## src/rtl/tdm_demux16.sv

```systemverilog
// Receive-side 16:1 TDM demultiplexer: rebuilds serial words into dout with a valid strobe.
// Optional even-parity slot 16 is compiled in with `define TDM_DEMUX_PARITY_EN.
module tdm_demux16 (
  input  logic        clk,
  input  logic        rst,
  input  logic        din,
  input  logic        sync,
  input  logic        en,
  output logic [15:0] dout,
  output logic        valid,
  output logic [4:0]  slot,
  output logic        sync_err,
  output logic        par_err,
  output logic        state_dbg
);

  typedef enum logic {IDLE = 1'b0, RUN = 1'b1} state_t;

  state_t      state, state_n;
  logic [15:0] shadow, shadow_n;
  logic [15:0] dout_n;
  logic [4:0]  slot_n;
  logic        valid_n, sync_err_n, par_err_n;

  // valid is a one-cycle strobe with no ready/backpressure: the consumer must
  // capture dout on the cycle valid is high; dout itself holds until the next frame.
  assign state_dbg = (state == RUN);

  always_comb begin
    state_n    = state;
    slot_n     = slot;
    shadow_n   = shadow;
    dout_n     = dout;
    valid_n    = 1'b0;
    sync_err_n = 1'b0;
    par_err_n  = 1'b0;
    if (en) begin
      case (state)
        IDLE: begin
          if (sync) begin
            shadow_n[0] = din;
            slot_n      = 5'd1;
            state_n     = RUN;
          end
        end
        RUN: begin
          if (sync) begin
            // sync anywhere but slot 0 abandons the partial frame and restarts on this bit
            if (slot != 5'd0) sync_err_n = 1'b1;
            shadow_n[0] = din;
            slot_n      = 5'd1;
          end else if (slot == 5'd0) begin
            sync_err_n = 1'b1;
            state_n    = IDLE;
          end else if (slot == 5'd15) begin
            shadow_n[15] = din;
`ifdef TDM_DEMUX_PARITY_EN
            slot_n       = 5'd16;
`else
            dout_n       = {din, shadow[14:0]};
            valid_n      = 1'b1;
            slot_n       = 5'd0;
`endif
          end
`ifdef TDM_DEMUX_PARITY_EN
          else if (slot == 5'd16) begin
            // even parity: the parity bit equals the XOR of the data bits
            if (din == ^shadow) begin
              dout_n  = shadow;
              valid_n = 1'b1;
            end else begin
              par_err_n = 1'b1;
            end
            slot_n = 5'd0;
          end
`endif
          else begin
            shadow_n[slot[3:0]] = din;
            slot_n              = slot + 5'd1;
          end
        end
        default: state_n = IDLE;
      endcase
    end
  end

  always_ff @(posedge clk) begin
    if (rst) begin
      state    <= IDLE;
      slot     <= 5'd0;
      shadow   <= 16'd0;
      dout     <= 16'd0;
      valid    <= 1'b0;
      sync_err <= 1'b0;
      par_err  <= 1'b0;
    end else begin
      state    <= state_n;
      slot     <= slot_n;
      shadow   <= shadow_n;
      dout     <= dout_n;
      valid    <= valid_n;
      sync_err <= sync_err_n;
      par_err  <= par_err_n;
    end
  end

endmodule

```

## config.mk

```make
export PLATFORM = asap7
export DESIGN_NAME = tdm_demux16
export DESIGN_NICKNAME = d
export VERILOG_FILES = /design/src/rtl/tdm_demux16.sv
export SDC_FILE = /design/constraint.sdc
export NUM_CORES = 1
export LEC_CHECK = 0
export ABC_AREA = 1
export ABC_CLOCK_PERIOD_IN_PS = 570
export BUFFER_PORTS_ARGS = -buffer_cell BUFx2_ASAP7_75t_R
export CAP_MARGIN = 25
export CORE_ASPECT_RATIO = 0.7
export CORE_MARGIN = 1.5
export CORE_UTILIZATION = 50
export CORNER = TC
export CTS_CLUSTER_DIAMETER = 30
export DETAILED_ROUTE_END_ITERATION = 6
export PLACE_DENSITY_LB_ADDON = 0.1
export SYNTH_ARGS = -nofsm -noshare
export SYNTH_HDL_FRONTEND = slang
export SYNTH_SLANG_ARGS = --single-unit
```

## constraint.sdc

```tcl
# times in ps, capacitances in fF
create_clock -name clk -period 570 [get_ports clk]
set_input_delay 85.5 -clock clk [delete_from_list [all_inputs] [get_ports clk]]
set_output_delay 85.5 -clock clk [all_outputs]
set_load 3 [all_outputs]
```

**Yosys cells after proc, flatten, opt, wreduce, memory -nomap -nowiden**

Index checks and enable logic that the tools add are counted.

- Logic and storage cells: 52
- Output and inout bits: 25
- Bits of input ports: 5
- Register bits: 40

- Mux-type cells: 22
- $add $sub $neg: 1
- Equality and inequality tests: 4
- $lt $le $gt $ge: 2
- Bitwise logic cells: 5
- Reductions and logical operators: 10

Operators by type and width:

| kind | number |
|---|---|
| 5-bit two-way mux | 4 |
| 16-bit bitwise mux | 1 |
| 1-bit two-way mux | 13 |
| 5-bit case mux with 2 select lines | 1 |
| 5-bit AND reduction | 2 |
| 4-bit AND reduction | 2 |
| 3-bit inequality test (second input constant) | 2 |
| 5-bit by 1-bit adder with 5-bit output (second input constant) | 1 |
| 5-bit by 4-bit equality test with 1-bit output (second input constant) | 1 |
| 5-bit logical NOT | 1 |
| 4-bit by 5-bit less-than comparator with 1-bit output (second input constant) | 1 |
| 1-bit NOT | 5 |
| 5-bit nonzero test | 1 |
| 5-bit OR reduction | 1 |
| 1-bit demux with 4-bit select | 1 |
| 4-bit by 1-bit greater-or-equal comparator with 1-bit output (second input constant) | 1 |
| 1-bit case mux with 2 select lines | 2 |
| 3-bit AND reduction | 1 |
| 3-bit OR reduction | 1 |
| 2-bit inequality test (second input constant) | 1 |
| 1-bit logical AND | 1 |

**Longest topological paths before layout**

- Depth in word-level cells: 9
- Depth in mapped cells: 9
- Depth with buffers taken out: 7

**Worst setup path before layout**

No wires, ideal clock.

- Kind: input-to-reg
- From: input sync
- To: register dout[10]
- Slack: 312.6 ps
- Stages: 8
- Buffers on the path: 2
- Arrival time: 238.6 ps
- Library setup time: 18.8 ps
- Required time: 551.2 ps
- Path through: NOR2x1 > NAND2x1 > AOI21x1 > BUFx6f > NAND2x2 > BUFx6f > AO21x2 > NOR2x2

- Longest elaborated chain between the ends: 2

Ends and longest elaborated chain:

| element | RTL line | text |
|---|---|---|
| from (decl) | 7 | `input logic sync,` |
| 1-bit NOT (no source line) | -- |  |
| 5-bit AND reduction (no source line) | -- |  |
| to (signal assigned) | 100 | `dout <= dout_n;` |
| to (decl) | 9 | `output logic [15:0] dout,` |

No other way between the ends.
A chain may end at the register's enable or synchronous reset.

**Worst setup path after layout**

- From: register slot[0]
- To: register dout[7]

- Longest elaborated chain between the ends: 3
- Elaborated cells between the ends (all ways): 4
- Classes of those cells: eq/ne: 1; bitwise: 1; reduce/logical: 2

Ends and longest elaborated chain:

| element | RTL line | text |
|---|---|---|
| from (decl) | 11 | `output logic [4:0] slot,` |
| from (signal assigned) | 98 | `slot <= slot_n;` |
| 5-bit logical NOT | 52 | `end else if (slot == 5'd0) begin` |
| 1-bit NOT (no source line) | -- |  |
| 5-bit AND reduction (no source line) * | -- |  |

Mark *: on every way between the ends. The rest lies on a longest branch, timed or not.

==> impl_metrics.json <==
{
  "status": "finished, final reports clean",
  "final_area_um2": 34.6,
  "grt_pass1_wl_um": 820,
  "root_buffer": "BUFx2",
  "die-area_um2": 122,
  "clockPowerShare_pct": 33.1,
  "end_kind": "register",
  "antenna_cells": 0,
  "fin_util_pct": 56.2,
  "drc": 0,
  "ant_nets": 0,
  "yosysWarnings": 1,
  "crit_path_max_fanout": 22,
  "max_slew_margin_pct": 68.6,
  "crit_path_start": "slot[0]$_SDFFE_PP0P_",
  "vias": 1899,
  "ios": 30,
  "finalNetCount": 273,
  "hp-class": "register to register",
  "final_cell_mix": "39 x DFFHQNx1, 36 x INVx1, 33 x BUFx2",
  "reg2reg_to": "dout[7]$_SDFFE_PP0P_",
  "drt_first_iter_violations": 55,
  "crit_type": "register to register",
  "tightest_slew_ps": 100,
  "rsz0062_at_grt": "false",
  "grt_max_degree": 27,
  "cp.arrival_ps": 367,
  "syn_avg_cell_area_um2": 0.130,
  "placed_area_um2": 33.8,
  "hold_violations": 0,
  "cts_buffers": 5,
  "io_buffers": 28,
  "grt_pass1_vias": 1749,
  "dr.pass1.iters": 2,
  "r2r_start": "slot[0]$_SDFFE_PP0P_",
  "hpwlAfterDp_um": 375,
  "yosys.area_share.simple_pct": 34.3,
  "cp-start-kind": "register",
  "clock_sinks": 39,
  "placed_cells": 309,
  "clkTransAtPathRegs_ps": 39,
  "initial_utilization_pct": 51.9,
  "rr_worst_depth": 6,
  "synth_comb_area_leader": "simple AND/OR/NAND/NOR gates",
  "syn_to_final_growth_pct": 8.11,
  "period_needed_ps": 327,
  "post_drt_via_cell_ratio": 5.99,
  "gp_congestion": 0.493,
  "p_switching_uw": 39.4,
  "cts_buffer_depth": 2,
  "synth_xor_area_share_pct": 0,
  "synth_cell_types": 26,
  "power_uw": 142,
  "period_share_pct": 57.4,
  "cap_violations": 0,
  "overflow": 0,
  "final_layout_size_suffix_gt1_share_pct": 34.2,
  "worstPathRequired_ps": 610,
  "syn_area_um2": 32.0,
  "die-height_um": 9.69,
  "p_int_uw": 103,
  "drv_slew": 0,
  "synthAdderAreaFrac_pct": 0,
  "wl_um": 485,
  "timing.fmax_mhz": 3060,
  "track_usage_pct": 5.06,
  "clock_skew_ps": 4.63,
  "htree_levels": 2,
  "crit_end": "dout[7]$_SDFFE_PP0P_",
  "postCtsSetupBuffers": 0,
  "p_leak_nw": 31.0,
  "cts_tree": "done",
  "final_common_cell": "DFFHQNx1",
  "fp.coreArea_um2": 61.6,
  "synth-seq-cells": 39,
  "instances_no_fill": 317,
  "p_seq_share_pct": 57.7,
  "die_w_um": 12.6,
  "cts-resized-gates": 0,
  "fin_setup_tns_ps": 0,
  "rows": 24,
  "synth_nets": 252,
  "synth_compound_area_share_pct": 19.1,
  "rrSetupSlack_ps": 243,
  "postSynthCellCount": 247,
  "peakVddDrop_mv": 1.07,
  "setup_viol": 0,
  "wl_per_cell_um": 1.53,
  "power_frac_comb_pct": 9.2,
  "ys_seq_area_share_pct": 35.6,
  "p_per_area_mw_per_mm2": 4110,
  "netSwitchingFraction_pct": 27.7,
  "clkLatencyLatePin_ps": 55,
  "cts_hold_buf": 0
}
[metrics by stage]
step / hold slack, ps / worst slack [ps]
2_1_floorplan: 51.4 / 313
3_3_place_gp: 53.2 / 245
3_5_place_dp: 53.3 / 246
4_1_cts: 51.8 / 243
5_1_grt: 53.0 / 227
6_report: 51.1 / 243
[state kept, by name, summed over array words and instances (netlist names)]
signal     flops
sync_err       1
dout          16
state_dbg      1
shadow        15
valid          1
slot           5
[cells in the mapped netlist]
| cell | instances | area share, % |
|---|---|---|
| OAI21x1 | 21 | 7.7 |
| AND2x2 | 18 | 4.9 |
| INVx2 | 1 | 0.18 |
| OA211x2 | 1 | 0.36 |
| NOR2x1 | 21 | 5.7 |
| BUFx3 | 3 | 0.82 |
| OA21x2 | 1 | 0.32 |
| NOR2x2 | 18 | 8.2 |
| AO31x2 | 1 | 0.73 |
| AO21x2 | 9 | 2.9 |
| INVx1 | 36 | 4.9 |
| BUFx12f | 1 | 0.82 |
| AO21x1 | 7 | 1.9 |
| NAND3x2 | 1 | 0.91 |
| BUFx2 | 7 | 1.6 |
| AOI211x1 | 1 | 0.55 |
| OR2x2 | 1 | 0.27 |
| BUFx6f | 5 | 2.3 |
| INVx3 | 1 | 0.23 |
| TIELOx1 | 1 | 0.14 |
| DFFHQNx1 | 39 | 36 |
| NAND2x1 | 11 | 3.0 |
| AND3x1 | 14 | 3.8 |
| NAND3x1 | 13 | 6.5 |
| NAND2x2 | 2 | 0.91 |
| AOI21x1 | 13 | 4.7 |
[critical path, cell delays in order (launching register included)]
cell and delay, ps:
DFFHQNx1 90, NOR2x2 45, NAND3x2 45, INVx3 30, NAND2x2 57, OAI21x1 22, AOI21x1 16
[how the worst min path moves through the flow]
stage                                      from                     to  slack, ps  cells past startpoint
after floorplan            dout[0]$_SDFFE_PP0P_   dout[0]$_SDFFE_PP0P_         51                      1
after global placement    dout[13]$_SDFFE_PP0P_  dout[13]$_SDFFE_PP0P_         53                      1
after detailed placement   dout[7]$_SDFFE_PP0P_   dout[7]$_SDFFE_PP0P_         53                      1
after CTS                  dout[7]$_SDFFE_PP0P_   dout[7]$_SDFFE_PP0P_         52                      1
after global routing      dout[15]$_SDFFE_PP0P_  dout[15]$_SDFFE_PP0P_         53                      1
final                      dout[7]$_SDFFE_PP0P_   dout[7]$_SDFFE_PP0P_         51                      1
[metal layers]
layer | global-route usage (%) | vias to the layer above | part of all wire (%) | wire length (um)
M1 | - | 810 | - | -
M2 | 12.7 | 999 | 47 | 229
M3 | 8.46 | 66 | 43 | 208
M4 | 2.16 | 24 | 6.6 | 32
M5 | 1.49 | 0 | 2.9 | 14
M6 | 0 | 0 | 0 | 0
M7 | 0 | - | 0 | 0
[area by class of cell]
class | count | area [um2]
inverter | 38 | 1.71
sequential | 39 | 11.4
tie | 1 | 0.0437
tap | 48 | 1.40
multi-input combinational | 153 | 17.1
clock buffer | 6 | 0.569
fill | 354 | 27.0
clock inverter | 2 | 0.175
timing repair buffer | 30 | 2.22
[kinds of logic (layout without fill, tap and decap cells)]
group | count (synthesis) | in the layout
compound gates | 54 | 54
simple gates | 99 | 99
flops | 39 | 39
other cells | 1 | 1
buf+inv | 54 | 76
[power groups by stage]
stage	sequential, mW	clock, mW	combinational, mW
after global placement	0.0858	0	0.0132
after detailed placement	0.0859	0	0.0132
after global routing	0.0821	0.0503	0.0138
after floorplan	0.0851	0	0.0134
final	0.0821	0.0470	0.0131
after CTS	0.0821	0.0482	0.0132
Note: power is estimated with default switching activity, not from simulation.
